## config.mk

```make
export PLATFORM = ihp-sg13g2
export DESIGN_NAME = psum_accum_sched_flat
export DESIGN_NICKNAME = d
export VERILOG_FILES = /design/src/rtl/psum_accum_sched_pkg.sv /design/src/rtl/psum_accum_sched_if.sv /design/src/rtl/psum_accum_sched_adder3.sv /design/src/rtl/psum_accum_sched.sv /design/src/flat_wrapper.sv
export SDC_FILE = /design/constraint.sdc
export NUM_CORES = 1
export LEC_CHECK = 0
export BUFFER_PORTS_ARGS = -buffer_cell sg13g2_buf_2
export CAP_MARGIN = 20
export CORE_MARGIN = 24
export CORE_UTILIZATION = 50
export DETAILED_ROUTE_END_ITERATION = 8
export PLACE_DENSITY_LB_ADDON = 0.2
export SYNTH_ARGS = -nofsm -noshare
export SYNTH_HDL_FRONTEND = slang
export SYNTH_SLANG_ARGS = --single-unit
```

## constraint.sdc

```tcl
create_clock -name clk -period 1.8 [get_ports clk]
set_input_delay 0.27 -clock clk [delete_from_list [all_inputs] [get_ports clk]]
set_output_delay 0.27 -clock clk [all_outputs]
set_load 0.02 [all_outputs]
```

## src/rtl/psum_accum_sched_pkg.sv

```systemverilog
// Shared types and defaults for the partial-sum accumulation scheduler.
// Holds the FSM state encoding and the default datapath/counter widths.
package psum_accum_sched_pkg;

    localparam int DATA_BITWIDTH_DEF = 16;
    localparam int BEAT_CNT_W_DEF    = 8;

    localparam logic [1:0] ST_IDLE_ENC  = 2'd0;
    localparam logic [1:0] ST_ACCUM_ENC = 2'd1;
    localparam logic [1:0] ST_DONE_ENC  = 2'd2;

    typedef enum logic [1:0] {
        IDLE  = ST_IDLE_ENC,
        ACCUM = ST_ACCUM_ENC,
        DONE  = ST_DONE_ENC
    } state_t;

endpackage

```

## src/rtl/psum_accum_sched_if.sv

```systemverilog
// Streaming bus between the PE-array psum lanes, the scheduler and the
// output buffer write port.
interface psum_accum_sched_if
    import psum_accum_sched_pkg::*;
#(
    parameter int DATA_BITWIDTH = DATA_BITWIDTH_DEF
);
    logic                     in_valid;
    logic                     in_ready;
    logic [DATA_BITWIDTH-1:0] in_psum0;
    logic [DATA_BITWIDTH-1:0] in_psum1;
    logic                     out_valid;
    logic                     out_ready;
    logic [DATA_BITWIDTH-1:0] out_sum;

    // Environment side: feeds psums, consumes the result.
    modport master (
        output in_valid, in_psum0, in_psum1, out_ready,
        input  in_ready, out_valid, out_sum
    );

    // Scheduler side.
    modport slave (
        input  in_valid, in_psum0, in_psum1, out_ready,
        output in_ready, out_valid, out_sum
    );
endinterface

```

## src/rtl/psum_accum_sched_adder3.sv

```systemverilog
// Three-operand modular adder shared by every accumulation beat.
module adder3 #(
    parameter int DATA_BITWIDTH = 16
) (
    input  logic [DATA_BITWIDTH-1:0] a,
    input  logic [DATA_BITWIDTH-1:0] b,
    input  logic [DATA_BITWIDTH-1:0] c,
    output logic [DATA_BITWIDTH-1:0] sum
);
    assign sum = a + b + c;
endmodule

```

## src/rtl/psum_accum_sched.sv

```systemverilog
// Reduces a job of two-lane partial-sum beats into one accumulated result,
// one beat per cycle, through a single shared three-input adder.
module psum_accum_sched
    import psum_accum_sched_pkg::*;
#(
    parameter int DATA_BITWIDTH = DATA_BITWIDTH_DEF,
    parameter int BEAT_CNT_W    = BEAT_CNT_W_DEF
) (
    input  logic                     clk,
    input  logic                     rst_n,
    input  logic                     start,
    input  logic [BEAT_CNT_W-1:0]    cfg_beats,
    input  logic [DATA_BITWIDTH-1:0] cfg_bias,
    input  logic [1:0]               cfg_lane_en,
    input  logic                     abort,
    psum_accum_sched_if.slave        bus,
    output logic                     busy,
    output logic [BEAT_CNT_W-1:0]    beats_done
);
    state_t                   state_reg, state_next;
    logic [DATA_BITWIDTH-1:0] acc_reg, acc_next;
    logic [DATA_BITWIDTH-1:0] out_sum_reg, out_sum_next;
    logic [BEAT_CNT_W-1:0]    beats_done_reg, beats_done_next;
    logic [BEAT_CNT_W-1:0]    cfg_beats_reg, cfg_beats_next;
    logic [1:0]               lane_en_reg, lane_en_next;
    logic [DATA_BITWIDTH-1:0] lane0_masked, lane1_masked, sum;
    logic                     in_ready_c, out_valid_c;

    assign lane0_masked = bus.in_psum0 & {DATA_BITWIDTH{lane_en_reg[0]}};
    assign lane1_masked = bus.in_psum1 & {DATA_BITWIDTH{lane_en_reg[1]}};

    adder3 #(.DATA_BITWIDTH(DATA_BITWIDTH)) u_adder3 (
        .a   (acc_reg),
        .b   (lane0_masked),
        .c   (lane1_masked),
        .sum (sum)
    );

    always_ff @(posedge clk) begin
        if (!rst_n) begin
            state_reg      <= IDLE;
            acc_reg        <= '0;
            out_sum_reg    <= '0;
            beats_done_reg <= '0;
            cfg_beats_reg  <= '0;
            lane_en_reg    <= '0;
        end else begin
            state_reg      <= state_next;
            acc_reg        <= acc_next;
            out_sum_reg    <= out_sum_next;
            beats_done_reg <= beats_done_next;
            cfg_beats_reg  <= cfg_beats_next;
            lane_en_reg    <= lane_en_next;
        end
    end

    always_comb begin
        state_next      = state_reg;
        acc_next        = acc_reg;
        out_sum_next    = out_sum_reg;
        beats_done_next = beats_done_reg;
        cfg_beats_next  = cfg_beats_reg;
        lane_en_next    = lane_en_reg;
        in_ready_c      = 1'b0;
        out_valid_c     = 1'b0;
        case (state_reg)
            IDLE: begin
                if (start && !abort) begin
                    cfg_beats_next  = cfg_beats;
                    lane_en_next    = cfg_lane_en;
                    acc_next        = cfg_bias;
                    beats_done_next = '0;
                    if (cfg_beats == '0) begin
                        out_sum_next = cfg_bias;
                        state_next   = DONE;
                    end else begin
                        state_next = ACCUM;
                    end
                end
            end
            ACCUM: begin
                in_ready_c = 1'b1;
                // Abort beats a coincident last beat: nothing is committed.
                if (abort) begin
                    state_next = IDLE;
                end else if (bus.in_valid) begin
                    acc_next        = sum;
                    beats_done_next = beats_done_reg + BEAT_CNT_W'(1);
                    if (beats_done_next == cfg_beats_reg) begin
                        out_sum_next = sum;
                        state_next   = DONE;
                    end
                end
            end
            DONE: begin
                out_valid_c = 1'b1;
                if (bus.out_ready || abort) begin
                    state_next = IDLE;
                end
            end
            default: state_next = IDLE;
        endcase
    end

    assign bus.in_ready  = in_ready_c;
    assign bus.out_valid = out_valid_c;
    assign bus.out_sum   = out_sum_reg;
    assign busy          = (state_reg != IDLE);
    assign beats_done    = beats_done_reg;
endmodule

```

## src/flat_wrapper.sv

```systemverilog
// flat-port wrapper written by rule: the top's interface ports become plain ports
module psum_accum_sched_flat import psum_accum_sched_pkg::*;
#(
    parameter int DATA_BITWIDTH = DATA_BITWIDTH_DEF,
    parameter int BEAT_CNT_W    = BEAT_CNT_W_DEF
)
  (clk, rst_n, start, cfg_beats, cfg_bias, cfg_lane_en, abort, busy, beats_done, bus_in_valid, bus_in_psum0, bus_in_psum1, bus_out_ready, bus_in_ready, bus_out_valid, bus_out_sum);
  psum_accum_sched_if #(.DATA_BITWIDTH(DATA_BITWIDTH)) bus_i ();
  input  logic clk;
  input  logic rst_n;
  input  logic start;
  input  logic [BEAT_CNT_W-1:0] cfg_beats;
  input  logic [DATA_BITWIDTH-1:0] cfg_bias;
  input  logic [1:0] cfg_lane_en;
  input  logic abort;
  output logic busy;
  output logic [BEAT_CNT_W-1:0] beats_done;
  input wire logic [$bits(bus_i.in_valid)-1:0] bus_in_valid;
  input wire logic [$bits(bus_i.in_psum0)-1:0] bus_in_psum0;
  input wire logic [$bits(bus_i.in_psum1)-1:0] bus_in_psum1;
  input wire logic [$bits(bus_i.out_ready)-1:0] bus_out_ready;
  output wire logic [$bits(bus_i.in_ready)-1:0] bus_in_ready;
  output wire logic [$bits(bus_i.out_valid)-1:0] bus_out_valid;
  output wire logic [$bits(bus_i.out_sum)-1:0] bus_out_sum;
  assign bus_i.in_valid = bus_in_valid;
  assign bus_i.in_psum0 = bus_in_psum0;
  assign bus_i.in_psum1 = bus_in_psum1;
  assign bus_i.out_ready = bus_out_ready;
  assign bus_in_ready = bus_i.in_ready;
  assign bus_out_valid = bus_i.out_valid;
  assign bus_out_sum = bus_i.out_sum;
  psum_accum_sched #(.DATA_BITWIDTH(DATA_BITWIDTH), .BEAT_CNT_W(BEAT_CNT_W)) u_core (.clk(clk), .rst_n(rst_n), .start(start), .cfg_beats(cfg_beats), .cfg_bias(cfg_bias), .cfg_lane_en(cfg_lane_en), .abort(abort), .bus(bus_i), .busy(busy), .beats_done(beats_done));
endmodule
```

# --- Word-level counts from Yosys, hierarchy flattened ---
# Cells that the tools add are included.
word_totals:
  ff_bits: 52
  input_bits: 64
classes:
  addsub: 3
  eq_ne: 11
  muxes: 23
  bitwise: 2
  reduce_logical: 11
op_table:
  columns: ["cell", "count"]
  rows:
  - ["two-way mux 16 bit", 8]
  - ["one-hot mux 16 bit (2 select lines)", 2]
  - ["adder 16 bit", 2]
  - ["AND 16 bit", 2]
  - ["two-way mux 8 bit", 3]
  - ["one-hot mux 8 bit (2 select lines)", 1]
  - ["two-way mux 2 bit", 6]
  - ["adder 8 x 1 -> 8 bit (second input constant)", 1]
  - ["equality test 8 bit", 1]
  - ["logical NOT 8 bit", 1]
  - ["inequality test 2 x 1 -> 1 bit (second input constant)", 4]
  - ["AND reduction 4 bit", 2]
  - ["one-hot mux 2 bit (3 select lines)", 1]
  - ["AND reduction 6 bit", 1]
  - ["inequality test 2 bit (second input constant)", 2]
  - ["nonzero test 2 bit", 2]
  - ["inequality test 3 x 2 -> 1 bit (second input constant)", 1]
  - ["inequality test 3 bit (second input constant)", 1]
  - ["equality test 2 x 1 -> 1 bit (second input constant)", 1]
  - ["equality test 2 bit (second input constant)", 1]
  - ["logical NOT 2 bit", 1]
  - ["two-way mux 1 bit", 2]
  - ["AND reduction 2 bit", 1]
  - ["logical AND 1 bit", 1]
  - ["other kinds (2)", 2]

# --- Logic depth before layout (Yosys ltp) ---
# Gate-level depths: netlist (run 1).
depth:
  ltp_word: 7
  mapped_depth: 15

# --- By module ---
# Synthesis (run 1) repeated with hierarchy kept, for this count alone.
hier_totals:
  cells_unflattened: 621
  area_unflattened_um2: 8347.5
modules_own_cells:
  columns: ["module", "instances", "cells_each", "area_per_inst_um2", "seq_area_each_um2"]
  rows:
  - ["psum_accum_sched", 1, 347, 5528.3, 2547.4]
  - ["adder3", 1, 274, 2819.2, 0.0]

# --- Worst setup path after synthesis (run 1) ---
# No wires, ideal clock.
synth_path:
  kind: "register -> register"
  startpoint: "register u_core.beats_done_reg[1], in the netlist u_core.beats_done[1]"
  endpoint: "register u_core.out_sum_reg[7], in the netlist u_core.bus.out_sum[7]"
  setup_ns: 0.126
  t_arrival_ns: 1.786
  required_time_ns: 1.674
  setup_slack_ns: -0.112
  stages_incl_launch_ff: 16
  synth_period_minus_slack_ns: 1.912
  cell_sequence: "dfrbpq_1 > buf_4 > and3_1 > buf_2 > nand4_1 > buf_2 > nor3_1 > o21ai_1 > a221oi_1 > nand2_1 > a21oi_1 > buf_2 > inv_1 > or3_1 > mux2_1 > a21oi_1"
synth_via:
  elab_chain_cells: 4
synth_lines:
  columns: ["item", "line", "rtl"]
  rows:
  - ["start: declaration", "psum_accum_sched.sv:23", "logic [BEAT_CNT_W-1:0] beats_done_reg, beats_done_next;"]
  - ["start signal: assignment", "psum_accum_sched.sv:51", "beats_done_reg <= beats_done_next;"]
  - ["adder 8 x 1 -> 8 bit", "psum_accum_sched.sv:88", "beats_done_next = beats_done_reg + BEAT_CNT_W'(1);"]
  - ["equality test 8 bit", "psum_accum_sched.sv:89", "if (beats_done_next == cfg_beats_reg) begin"]
  - ["inequality test 2 x 1 -> 1 bit (no source line)", null, null]
  - ["AND reduction 6 bit (no source line)", null, null]
  - ["end signal: assignment", "psum_accum_sched.sv:50", "out_sum_reg <= out_sum_next;"]
  - ["end: declaration", "psum_accum_sched.sv:22", "logic [DATA_BITWIDTH-1:0] out_sum_reg, out_sum_next;"]
# Every way passes these cells.
# A chain may end at the register's enable or synchronous reset.

# --- Worst setup path in the final report (run 1) ---
layout_path:
  startpoint: "register u_core.lane_en_reg[0]"
  endpoint: "register u_core.out_sum_reg[7], in the netlist u_core.bus.out_sum[7]"
layout_via:
  elab_chain_cells: 7
layout_lines:
  columns: ["item", "line", "rtl"]
  rows:
  - ["start: declaration", "psum_accum_sched.sv:25", "logic [1:0] lane_en_reg, lane_en_next;"]
  - ["start signal: assignment", "psum_accum_sched.sv:53", "lane_en_reg <= lane_en_next;"]
  - ["AND 16 bit", "psum_accum_sched.sv:29", "assign lane0_masked = bus.in_psum0 & {DATA_BITWIDTH{lane_en_reg[0]}};"]
  - ["adder 16 bit (2 in a row)", "psum_accum_sched_adder3.sv:10", "assign sum = a + b + c;"]
  - ["two-way mux 16 bit", "psum_accum_sched.sv:89", null]
  - ["two-way mux 16 bit", "psum_accum_sched.sv:86", "end else if (bus.in_valid) begin"]
  - ["two-way mux 16 bit", "psum_accum_sched.sv:84", "if (abort) begin"]
  - ["one-hot mux 16 bit (2 select lines)", "psum_accum_sched.sv:66", "case (state_reg)"]
# Every way passes these cells. The select of a mux whose other input is x is not followed.

==> results.md, run 1 <==
- First-pass GRT wire length: 35300 µm
- Warnings from Yosys: 1
- Fraction of final layout cells with drive strength greater than 1: 0.213
- PwrDens: 240 nW/µm²
- Die area: 32200 µm²
- Fin cells: 996
- Worst vdd rail ir drop: 4.77 mV
- Hold Path End: u_core.state_reg[0]$_SDFFE_PN0P_
- Compound-cell area share of the yosys netlist: 0.190
- GR Overflow Total: 0
- Slew Viols, Final: 0
- DP Cell Count: 940
- Max capacitance violation total: 0
- WHS Path Cells: 4
- Area leader, netlist: dfrbpq_1
- Xor-xnor portion of the synthesized cell area: 0.0991
- Mux cell area share after synthesis: 0.0273
- Crit start category: flop
- Tmin final: 2.07 ns
- IO Port Bufs: 90
- Gpl congestion: 0.528
- Post-Route WL: 23100 µm
- # DRC: 0
- Final hold viol count: 0
- Area of the mapped netlist: 8640 µm²
- N_diodes: 0
- Reg2Reg Setup Slack: -0.27 ns
- Initial Util: 0.513
- Gate Count Post-Synth: 666
- Sequential cell area fraction in the yosys report: 0.295
- CP Capture Type: flop
- Inserted Clock Buffers: 9
- Maximum clock frequency: 484 MHz
- Worst-path clk slew: 0.05 ns
- Largest family of logic cells by synthesized area: simple AND/OR/NAND/NOR gates
- Clock latency on the worst-skew pair: 0.24 ns
- Layout fillers: 882
- DIE HEIGHT: 179 µm
- DR WL/cell: 23.2 µm
- R2r endpoint: u_core.bus.out_sum[7]$_SDFFE_PN0P_
- Drt first-iter violations: 363
- Final setup violation count: 24
- Final worst slack: -0.265 ns
- Type of the worst min-delay path: in -> reg
- Largest net degree at the start of global routing: 9
- Post-synth top cells: 107 x nand2_1, 61 x a21oi_1, 52 x dfrbpq_1, 50 x o21ai_1, 49 x nor2_1
- Core Region: 16800 µm²
- Post-route ant nets: 0
- Clk sinks: 52
- Rel. slew slack: 0.903
- Max-fanout violation count: 0
- Seq cells post-synth: 52
- Synth area leaders: dfrbpq_1 29%, nand2_1 9.0%, xnor2_1 7.4%
- Top_reg_cell synth: dfrbpq_1
- Total power: 0.00279 W
- Tap cells: 0
- CP required: 1.91 ns
- Leakage power: 389 nW
- Clk_skew: 0.00727 ns
- Worst slew pin tran: 0.243 ns
- Initial antenna violation count: 0
- Layout Area Growth over Synthesis: 34.3%
- Worst Path Arrival: 2.17 ns
- Synthesized area per cell: 13.0 µm²
- Hold Crit Start: abort
- DR vias: 5768
- Total routing usage reported by global routing: 0.0948
- Simple-gate share of the synthesized area: 0.322
- Die W: 179 µm
- Count of different cell masters after synthesis: 37
- Failing checks: negative setup slack
- Top cell type's share of synthesized area: 0.295
- Cts hold-fix bufs: 0
- RR Startpoint: u_core.lane_en_reg[0]$_SDFFE_PN0P_
- Count leader, synth: nand2_1
- Worst R2R Path Depth: 14
- H-tree depth: 3
- Status: finished with violations
- CTS Buffer Depth: 2
- TritonCTS clock tree: done
- Worst Setup Path Type: reg -> reg
- Pre-antenna DRT Iters: 7
- Core Rows: 34
- Vias in the first global route: 5570
- # IOs: 91
- Unrepaired setup endpoints after global routing: yes
- DPL Wire Length: 18300 µm
- Part of the cycle the worst path needs: 1.15
- Max Fanout on Critical Path: 6
- Layout Nets: 1055
- CTS root buffer: buf_4
- Vias per cell: 5.79
==> placed cells by master, fill, tap and decap left out, types with 3 or more instances in the layout <==
master | synthesis | layout
o21ai_1 | 50 | 50
and2_2 | 1 | 3
nand2b_1 | 10 | 9
a22oi_1 | 8 | 8
tiehi | 1 | 52
and4_1 | 3 | 3
or2_1 | 7 | 7
nor3_2 | 1 | 8
dfrbpq_1 | 52 | 47
nor2b_1 | 6 | 6
a21oi_2 | 3 | 20
nand3b_1 | 3 | 3
buf_2 | 6 | 120
nand3_1 | 36 | 36
a21oi_1 | 61 | 44
xor2_1 | 15 | 15
nor4_2 | 3 | 8
nand2_1 | 107 | 92
nor2_1 | 49 | 45
and3_1 | 9 | 9
dfrbpq_2 | 0 | 5
inv_1 | 17 | 19
mux2_1 | 13 | 13
buf_1 | 28 | 183
nand2_2 | 2 | 17
nor4_1 | 8 | 3
nor2_2 | 1 | 5
nand4_1 | 8 | 8
nor3_1 | 23 | 16
buf_8 | 3 | 7
and2_1 | 33 | 31
buf_4 | 10 | 12
a21o_1 | 18 | 18
or3_2 | 4 | 4
xnor2_1 | 44 | 44
a221oi_1 | 19 | 19
==> routing by layer <==
layer / global-route usage / vias up / wire length [µm]
Metal5: 0 / - / 60
Metal4: 0.00171 / 8 / 1400
Metal3: 0.135 / 252 / 9120
Metal2: 0.258 / 2563 / 12500
Metal1: - / 2945 / -
==> power by group <==
group | internal (W) | switching [W]
logic | 0.000285 | 0.000371
clock network | 0.000210 | 0.000271
registers | 0.00162 | 0.0000342
==> worst max-delay path: stages (launching register included) <==
cell and delay [ns]:
dfrbpq_2 0.22, buf_8 0.09, and2_2 0.10, xnor2_1 0.09
xnor2_1 0.18, buf_2 0.13, a21oi_2 0.07, o21ai_1 0.10
nand3_1 0.15, buf_2 0.13, a221oi_1 0.17, a221oi_1 0.15
nand2_2 0.08, mux2_1 0.18, a21oi_2 0.08
==> area by class of cell <==
type / count / area, µm² / area share
timing repair buffer: 310 / 2600 / 0.224
sequential: 52 / 2560 / 0.220
clock inverter: 4 / 21.8 / 0.00188
tie: 52 / 377 / 0.0325
clock buffer: 12 / 152 / 0.0131
multi-input combinational: 549 / 5790 / 0.499
inverter: 17 / 96.2 / 0.00829
==> stage by stage <==
stage	utilization	setup TNS [ns]	hold slack, ns	setup slack, ns	cell area, µm²
after global placement	0.640	-4.23	0.280	-0.272	10800
after detailed placement	0.640	-5.44	0.292	-0.320	10800
after global routing	0.689	-8.66	0.248	-0.426	11600
after CTS	0.672	-3.81	0.260	-0.251	11300
final	0.689	-4.80	0.268	-0.265	11600
after floorplan	-	-0.197	0.287	-0.0409	9050
==> logic make-up after synthesis <==
logic type                Yosys count
other                               1
muxes                              13
DFF                                52
and+or+nand+nor                   318
xor gates and xnor gates           59
buffers and inverters              64
AOI/OAI and AO/OA                 159
==> worst max-delay path by stage <==
stage / start / end / slack [ns] / cells past startpoint
after floorplan: bus_in_psum0[4] / u_core.acc_reg[11]$_SDFFE_PN0P_ / -0.04 / 12
after global placement: u_core.lane_en_reg[1]$_SDFFE_PN0P_ / u_core.bus.out_sum[11]$_SDFFE_PN0P_ / -0.27 / 13
after detailed placement: u_core.lane_en_reg[1]$_SDFFE_PN0P_ / u_core.bus.out_sum[11]$_SDFFE_PN0P_ / -0.32 / 13
after CTS: u_core.lane_en_reg[1]$_SDFFE_PN0P_ / u_core.bus.out_sum[11]$_SDFFE_PN0P_ / -0.25 / 13
after global routing: u_core.lane_en_reg[1]$_SDFFE_PN0P_ / u_core.acc_reg[7]$_SDFFE_PN0P_ / -0.43 / 13
final: u_core.lane_en_reg[0]$_SDFFE_PN0P_ / u_core.bus.out_sum[7]$_SDFFE_PN0P_ / -0.27 / 14
==> what timing repair did <==
| item | 4_1_cts | 5_1_grt |
|---|---|---|
| gates resized for setup | 34 | 38 |
| setup buffers | 30 | 13 |
| pin swaps | 61 | 54 |
| endpoints found under the setup margin | 24 | 31 |
(Power assumes the default switching activity.)
==> inputs of run 2 (changes only) <==
- CORE_ASPECT_RATIO: not set -> 1.75
- CORE_UTILIZATION: 50 -> 25
==> results.md, run 2 (synthesis results as in run 1) <==
- Worst hold slack: 0.293 ns (+0.0248 ns)
- GR Overflow Total: 0 (unchanged)
- Total routing usage reported by global routing: 0.0595 (-0.0354)
- Status: finished with violations
- CP required: 1.85 ns (-0.06 ns)
- Rel. slew slack: 0.899 (-0.00403)
- Worst-path clk slew: 0.03 ns (-0.02 ns)
- Fraction of final layout cells with drive strength greater than 1: 0.226 (+0.0127)
- Post-Route WL: 24700 µm (+6.9%)
- Cts hold-fix bufs: 0 (unchanged)
- Metal3 Resource Use GR: 0.0814 (-0.0532)
- Worst vdd rail ir drop: 6.30 mV (+32%)
- Most used routing layer: Metal2
- Clk sinks: 52 (unchanged)
- Crit-path slowest cell: dfrbpq_2
- Failing checks: negative setup slack
- CTS root buffer: buf_8
- Core Region: 33900 µm² (+100%)
- Reg area: 2560 µm² (about the same)
- Slew Viols, Final: 0 (unchanged)
- Core Rows: 64 (+88%)
- Initial Util: 0.255 (-0.258)
- Reg2Reg Setup Slack: -0.22 ns (+0.05 ns)
- Die W: 189 µm (+5.1%)
- # DRC: 0 (unchanged)
- Unrepaired setup endpoints after global routing: yes
- Most frequent cells in the layout: 208 x buf_1, 116 x buf_2, 82 x nand2_1, 52 x tiehi, 50 x o21ai_1
- Crit-path most repeated cell: buf_1
- Tap cells: 0 (unchanged)
- Max Fanout on Critical Path: 7 (+1)
- CP Cell Sequence: buf_1 > and2_2 > xnor2_1 > xnor2_1 > buf_8 > buf_1 > nor3_2 > buf_1 > nor3_2 > buf_1 > a21o_1 > nand3_1 > a221oi_1 > nand2_2 > mux2_1 > a21oi_1
- DR vias: 5457 (-5.4%)
- Delay-heaviest family, CP: simple AND/OR/NAND/NOR gates
- N_diodes: 0 (unchanged)
- DR WL/cell: 24.1 µm (+4.0%)
- Vias per cell: 5.33 (-8.0%)
- Worst slew pin tran: 0.253 ns (+0.0101 ns)
- Total power: 0.00303 W (+8.6%)
- Type of the worst min-delay path: reg -> reg
- IO Port Bufs: 90 (unchanged)
- Pre-antenna DRT Iters: 6 (-1)
- GR Util Metal2: 0.167 (-0.0909)
- Maximum clock frequency: 496 MHz (+2.5%)
- Layout Nets: 1086 (+2.9%)
- Post-Route Utilization: 0.359 (-0.330)
- Multi-input logic area: 5850 µm² (+0.94%)
- Post-route ant nets: 0 (unchanged)
- Largest net degree at the start of global routing: 9 (unchanged)
- CP Buf/Inv Count: 5 (+2)
- Part of the cycle the worst path needs: 1.12 (-0.0277)
- Commonest non-fill, non-tap cell in the layout: buf_1
- Max capacitance violation total: 0 (unchanged)
- Worst Path Arrival: 2.07 ns (-0.10 ns)
- Clock latency on the worst-skew pair: 0.18 ns (-0.06 ns)
- Initial antenna violation count: 0 (unchanged)
- H-tree depth: 3 (unchanged)
- Layout Area Growth over Synthesis: 40.9%
- PwrDens: 249 nW/µm² (+3.6%)
- Gpl congestion: 0.499 (-5.5%)
- Clk_skew: 0.00455 ns (-0.00272 ns)
- # IOs: 91 (unchanged)
- Die area: 55400 µm² (+72%)
- Crit path largest cell delay: 0.22 ns (about the same)
- Final hold viol count: 0 (unchanged)
- Inserted Clock Buffers: 9 (unchanged)
- CP Capture Type: flop
- Final worst slack: -0.216 ns (+0.0499 ns)
- Tmin final: 2.02 ns (-0.0499 ns)
- Final setup violation count: 22 (-8.3%)
- DIE HEIGHT: 294 µm (+64%)
- Layout fillers: 2332 (+160%)
- Leakage power: 1400 nW (+260%)
- First-pass GRT wire length: 37200 µm (+5.2%)
- GRT Metal4 Usage: 0 (-0.00171)
- Drt first-iter violations: 289 (-20%)
- Crit start category: flop
- Vias in the first global route: 5541 (-0.52%)
- CTS Buffer Depth: 2 (unchanged)
- Max-fanout violation count: 0 (unchanged)
- Worst Setup Path Type: reg -> reg
- DPL Wire Length: 20400 µm (+11%)
- TritonCTS clock tree: done
==> run 2: cell count changes in the layout (fill, tap and decap cells not counted), sizes merged <==
cell,previous run,this run
buf,322,350
==> run 2: final cells by class <==
class | count | share of cell area
clock buffer | 9 | 0.0174
clock inverter | 4 | 0.00179
inverter | 17 | 0.00880
tie | 52 | 0.0310
sequential | 52 | 0.210
multi-input combinational | 549 | 0.481
timing repair buffer | 341 | 0.250
==> run 2: per-layer routing <==
| metal | wire [µm] | vias up |
|---|---|---|
| Metal1 | - | 3009 |
| Metal5 | 2 | - |
| Metal4 | 629 | 2 |
| Metal2 | 14600 | 2367 |
| Metal3 | 9410 | 79 |
==> run 2: stage by stage <==
stage	std cells	instance area [µm²]	TNS, ns	worst slack [ns]
3_3_place_gp	964	11000	-4.77	-0.276
4_1_cts	1014	11800	-2.93	-0.176
5_1_grt	1024	12200	-6.52	-0.337
6_report	1024	12200	-2.82	-0.216
2_1_floorplan	717	9050	-0.197	-0.0409
3_5_place_dp	964	11000	-5.05	-0.279
==> run 2: report_power, final <==
part | internal (W) | total [W] | switching [W]
clock network | 0.000375 | 0.000683 | 0.000307
registers | 0.00162 | 0.00166 | 0.0000330
logic | 0.000313 | 0.000687 | 0.000374
==> run 2: final timing paths <==
| check | cells past startpoint | end | startpoint |
|---|---|---|---|
| hold reg to reg | 2 | u_core.bus.out_sum[2]$_SDFFE_PN0P_ | u_core.bus.out_sum[2]$_SDFFE_PN0P_ |
| setup / recovery | 16 | u_core.bus.out_sum[7]$_SDFFE_PN0P_ | u_core.lane_en_reg[0]$_SDFFE_PN0P_ |
| hold / removal | 2 | u_core.bus.out_sum[2]$_SDFFE_PN0P_ | u_core.bus.out_sum[2]$_SDFFE_PN0P_ |
| setup reg to reg | 16 | u_core.bus.out_sum[7]$_SDFFE_PN0P_ | u_core.lane_en_reg[0]$_SDFFE_PN0P_ |
==> run 2: timing repair <==
item,CTS,global route
pin swaps,48,71
gates resized for setup,49,55
setup buffers,38,20
endpoints found under the setup margin,28,31
==> run 2: worst reg2reg max path: cells and delay by family, from the launching register on <==
| family | cells | stage delay [ns] |
|---|---|---|
| DFF | 1 | 0.22 |
| and+or+nand+nor | 5 | 0.47 |
| AOI/OAI and AO/OA | 3 | 0.37 |
| muxes | 1 | 0.15 |
| xor gates and xnor gates | 2 | 0.21 |
| buffers and inverters | 5 | 0.46 |
==> inputs of run 3 (changes only) <==
- ABC_AREA: not set -> 1
- SKIP_LAST_GASP: not set -> 1
==> results.md, run 3 <==
- Status: finished with violations
- Failing checks: negative setup slack
- Die W: 172 µm (-8.8%)
- Cts hold-fix bufs: 0 (unchanged)
- Die area: 45500 µm² (-18%)
- P_sw: 0.000764 W (+7.1%)
- CP Buf/Inv Count: 0 (-5)
- Post-Route Utilization: 0.354 (-0.00452)
- N_diodes: 0 (unchanged)
- Core Rows: 56 (-13%)
- Worst Path Arrival: 2.09 ns (+0.02 ns)
- Worst-path clk slew: 0.03 ns (about the same)
- Final setup violation count: 16 (-27%)
- Worst slew pin tran: 0.282 ns (+0.0290 ns)
- Gpl congestion: 0.519 (+4.1%)
- Top_reg_cell synth: dfrbpq_1
- Unrepaired setup endpoints after global routing: yes
- Clock power share: 0.226 (about the same)
- Seq cells post-synth: 52 (unchanged)
- Clk_skew: 0.00469 ns (+0.000141 ns)
- Type of the worst min-delay path: in -> reg
- First-pass GRT wire length: 26500 µm (-29%)
- DR WL/cell: 22.0 µm (-8.8%)
- GR Overflow Total: 0 (unchanged)
- Pre-antenna DRT Iters: 5 (-1)
- Initial antenna violation count: 0 (unchanged)
- CTS Buffer Depth: 2 (unchanged)
- RR Startpoint: u_core.lane_en_reg[0]$_SDFFE_PN0P_
- PwrDens: 340 nW/µm² (+37%)
- Total routing usage reported by global routing: 0.0523 (-0.00714)
- Post-route ant nets: 0 (unchanged)
- Final worst slack: -0.232 ns (-0.0164 ns)
- Crit path largest cell delay: 0.27 ns (+0.05 ns)
- Fraction of final layout cells with drive strength greater than 1: 0.239 (+0.0133)
- Synth area leaders: dfrbpq_1 38%, a21oi_1 9.7%, xnor2_1 7.1%
- Layout fillers: 1799 (-23%)
- Synthesized area per cell: 13.3 µm² (+2.3%)
- IO Port Bufs: 90 (unchanged)
- # IOs: 91 (unchanged)
- Tap cells: 0 (unchanged)
- Drt first-iter violations: 212 (-27%)
- Crit-path slowest cell: dfrbpq_2
- Post-Route WL: 17300 µm (-30%)
- Comb pwr share: 0.226 (about the same)
- Hold Crit Start: cfg_beats[0]
- Clk sinks: 52 (unchanged)
- DR vias: 3892 (-29%)
- Rel. slew slack: 0.888 (-0.0115)
- DIE HEIGHT: 265 µm (-9.9%)
- Leakage power: 1090 nW (-22%)
- Gate Count Post-Synth: 506 (-24%)
- Area of the mapped netlist: 6720 µm² (-22%)
- Worst Setup Path Type: reg -> reg
- Crit start category: flop
- Most frequent cells in the layout: 131 x buf_1, 97 x buf_2, 61 x a21oi_1, 59 x nand2_1, 52 x tiehi
- DP Cell Count: 745 (-23%)
- # DRC: 0 (unchanged)
- Max-fanout violation count: 0 (unchanged)
- Max Fanout on Critical Path: 5 (-2)
- Warnings from Yosys: 1 (unchanged)
- Part of the cycle the worst path needs: 1.13 (+0.00911)
- Fin cells: 787 (-23%)
- Crit-path most repeated cell: nand2_2
- Tmin final: 2.03 ns (+0.0164 ns)
- Core Region: 26200 µm² (-23%)
- Layout Area Growth over Synthesis: 38.3%
- Final hold viol count: 0 (unchanged)
- Delay-heaviest family, CP: simple AND/OR/NAND/NOR gates
- CTS root buffer: buf_8
- Post-synth top cells: 72 x a21oi_1, 65 x nand2_1, 52 x dfrbpq_1, 49 x o21ai_1, 48 x nor2_1
- Initial Util: 0.256 (+0.00140)
- Vias in the first global route: 4037 (-27%)
- TritonCTS clock tree: done
- Top cell type's share of synthesized area: 0.379 (+0.0845)
- Internal: 0.00239 W (+3.4%)
- Sequential cell area fraction in the yosys report: 0.379 (+0.0845)
- DPL Wire Length: 14300 µm (-30%)
- Worst vdd rail ir drop: 4.63 mV (-27%)
- Max capacitance violation total: 0 (unchanged)
- H-tree depth: 3 (unchanged)
- Switching part of the total: 0.242 (+0.00653)
- Vias per cell: 4.95 (-7.2%)
- Clock latency on the worst-skew pair: 0.18 ns (about the same)
- Count leader, synth: a21oi_1
- Total power: 0.00316 W (+4.2%)
- Largest net degree at the start of global routing: 9 (unchanged)
- Sequential power share: 0.548 (about the same)
- Crit. Startpoint: u_core.lane_en_reg[0]$_SDFFE_PN0P_
- Layout Nets: 846 (-22%)
- Inserted Clock Buffers: 9 (unchanged)
- Commonest non-fill, non-tap cell in the layout: buf_1
- Maximum clock frequency: 492 MHz (-0.81%)
- CP required: 1.86 ns (about the same)
- CP Capture Type: flop
- Slew Viols, Final: 0 (unchanged)
- Area leader, netlist: dfrbpq_1
- Count of different cell masters after synthesis: 27 (-27%)
==> run 3: worst min-delay path: cells and delay by family <==
kind,cells,cell delay [ns]
compound gates,1,0.05
buf+inv,2,0.09
==> run 3: what timing repair did <==
| item | CTS | global route |
|---|---|---|
| setup buffers | 27 | 9 |
| resized for setup | 16 | 28 |
| endpoints found under the setup margin | 25 | 30 |
| pin swaps | 7 | 16 |
==> run 3: worst paths after layout <==
| path | slack [ns] | cells past startpoint | end |
|---|---|---|---|
| worst min-delay path | 0.26 | 3 | u_core.cfg_beats_reg[0]$_SDFFE_PN0P_ |
| worst max register to register | -0.23 | 25 | u_core.bus.out_sum[14]$_SDFFE_PN0P_ |
| worst min register to register | 0.31 | 2 | u_core.bus.out_sum[2]$_SDFFE_PN0P_ |
| worst max-delay path | -0.23 | 25 | u_core.bus.out_sum[14]$_SDFFE_PN0P_ |
==> run 3: logic make-up after synthesis <==
group	Yosys count	synth area share
buf+inv	62	0.0684
xor+xnor	47	0.102
other cells	1	0.00108
compound gates	132	0.184
simple gates	212	0.266
flops	52	0.379
==> run 3: through the flow <==
stage / area [µm²] / hold WS, ns / setup TNS [ns] / setup slack (ns)
floorplan: 7100 / 0.281 / -0.431 / -0.0856
global placement: 8610 / 0.295 / -3.24 / -0.254
detailed placement: 8610 / 0.301 / -3.89 / -0.277
CTS: 9140 / 0.249 / -2.43 / -0.219
global route: 9290 / 0.250 / -6.75 / -0.425
finish: 9290 / 0.261 / -2.24 / -0.232
==> run 3: area by class of cell <==
type,count,area [µm²],share of cell area
tie cells,52,377,0.0406
flip-flops and latches,52,2560,0.275
repair buffers,234,2030,0.219
clock inverters,4,21.8,0.00234
multi-input cells,391,3820,0.411
inverters,42,250,0.0270
clock buffers,12,234,0.0252
==> run 3: routing by layer <==
layer	share of wire	routed length [µm]	vias to the layer above	track usage
Metal1	-	-	2185	-
Metal2	0.60	10300	1662	0.144
Metal3	0.39	6780	43	0.0724
Metal4	0.011	191	2	0.000882
Metal5	0.00041	7	-	0
==> run 3: power by group through the flow <==
| stage | sequential, W | combinational, W | clock [W] |
|---|---|---|---|
| after floorplan | 0.00174 | 0.000406 | 0 |
| after global routing | 0.00174 | 0.000802 | 0.000781 |
| after detailed placement | 0.00174 | 0.000672 | 0 |
| final | 0.00173 | 0.000714 | 0.000712 |
| after CTS | 0.00173 | 0.000696 | 0.000737 |
| after global placement | 0.00174 | 0.000667 | 0 |
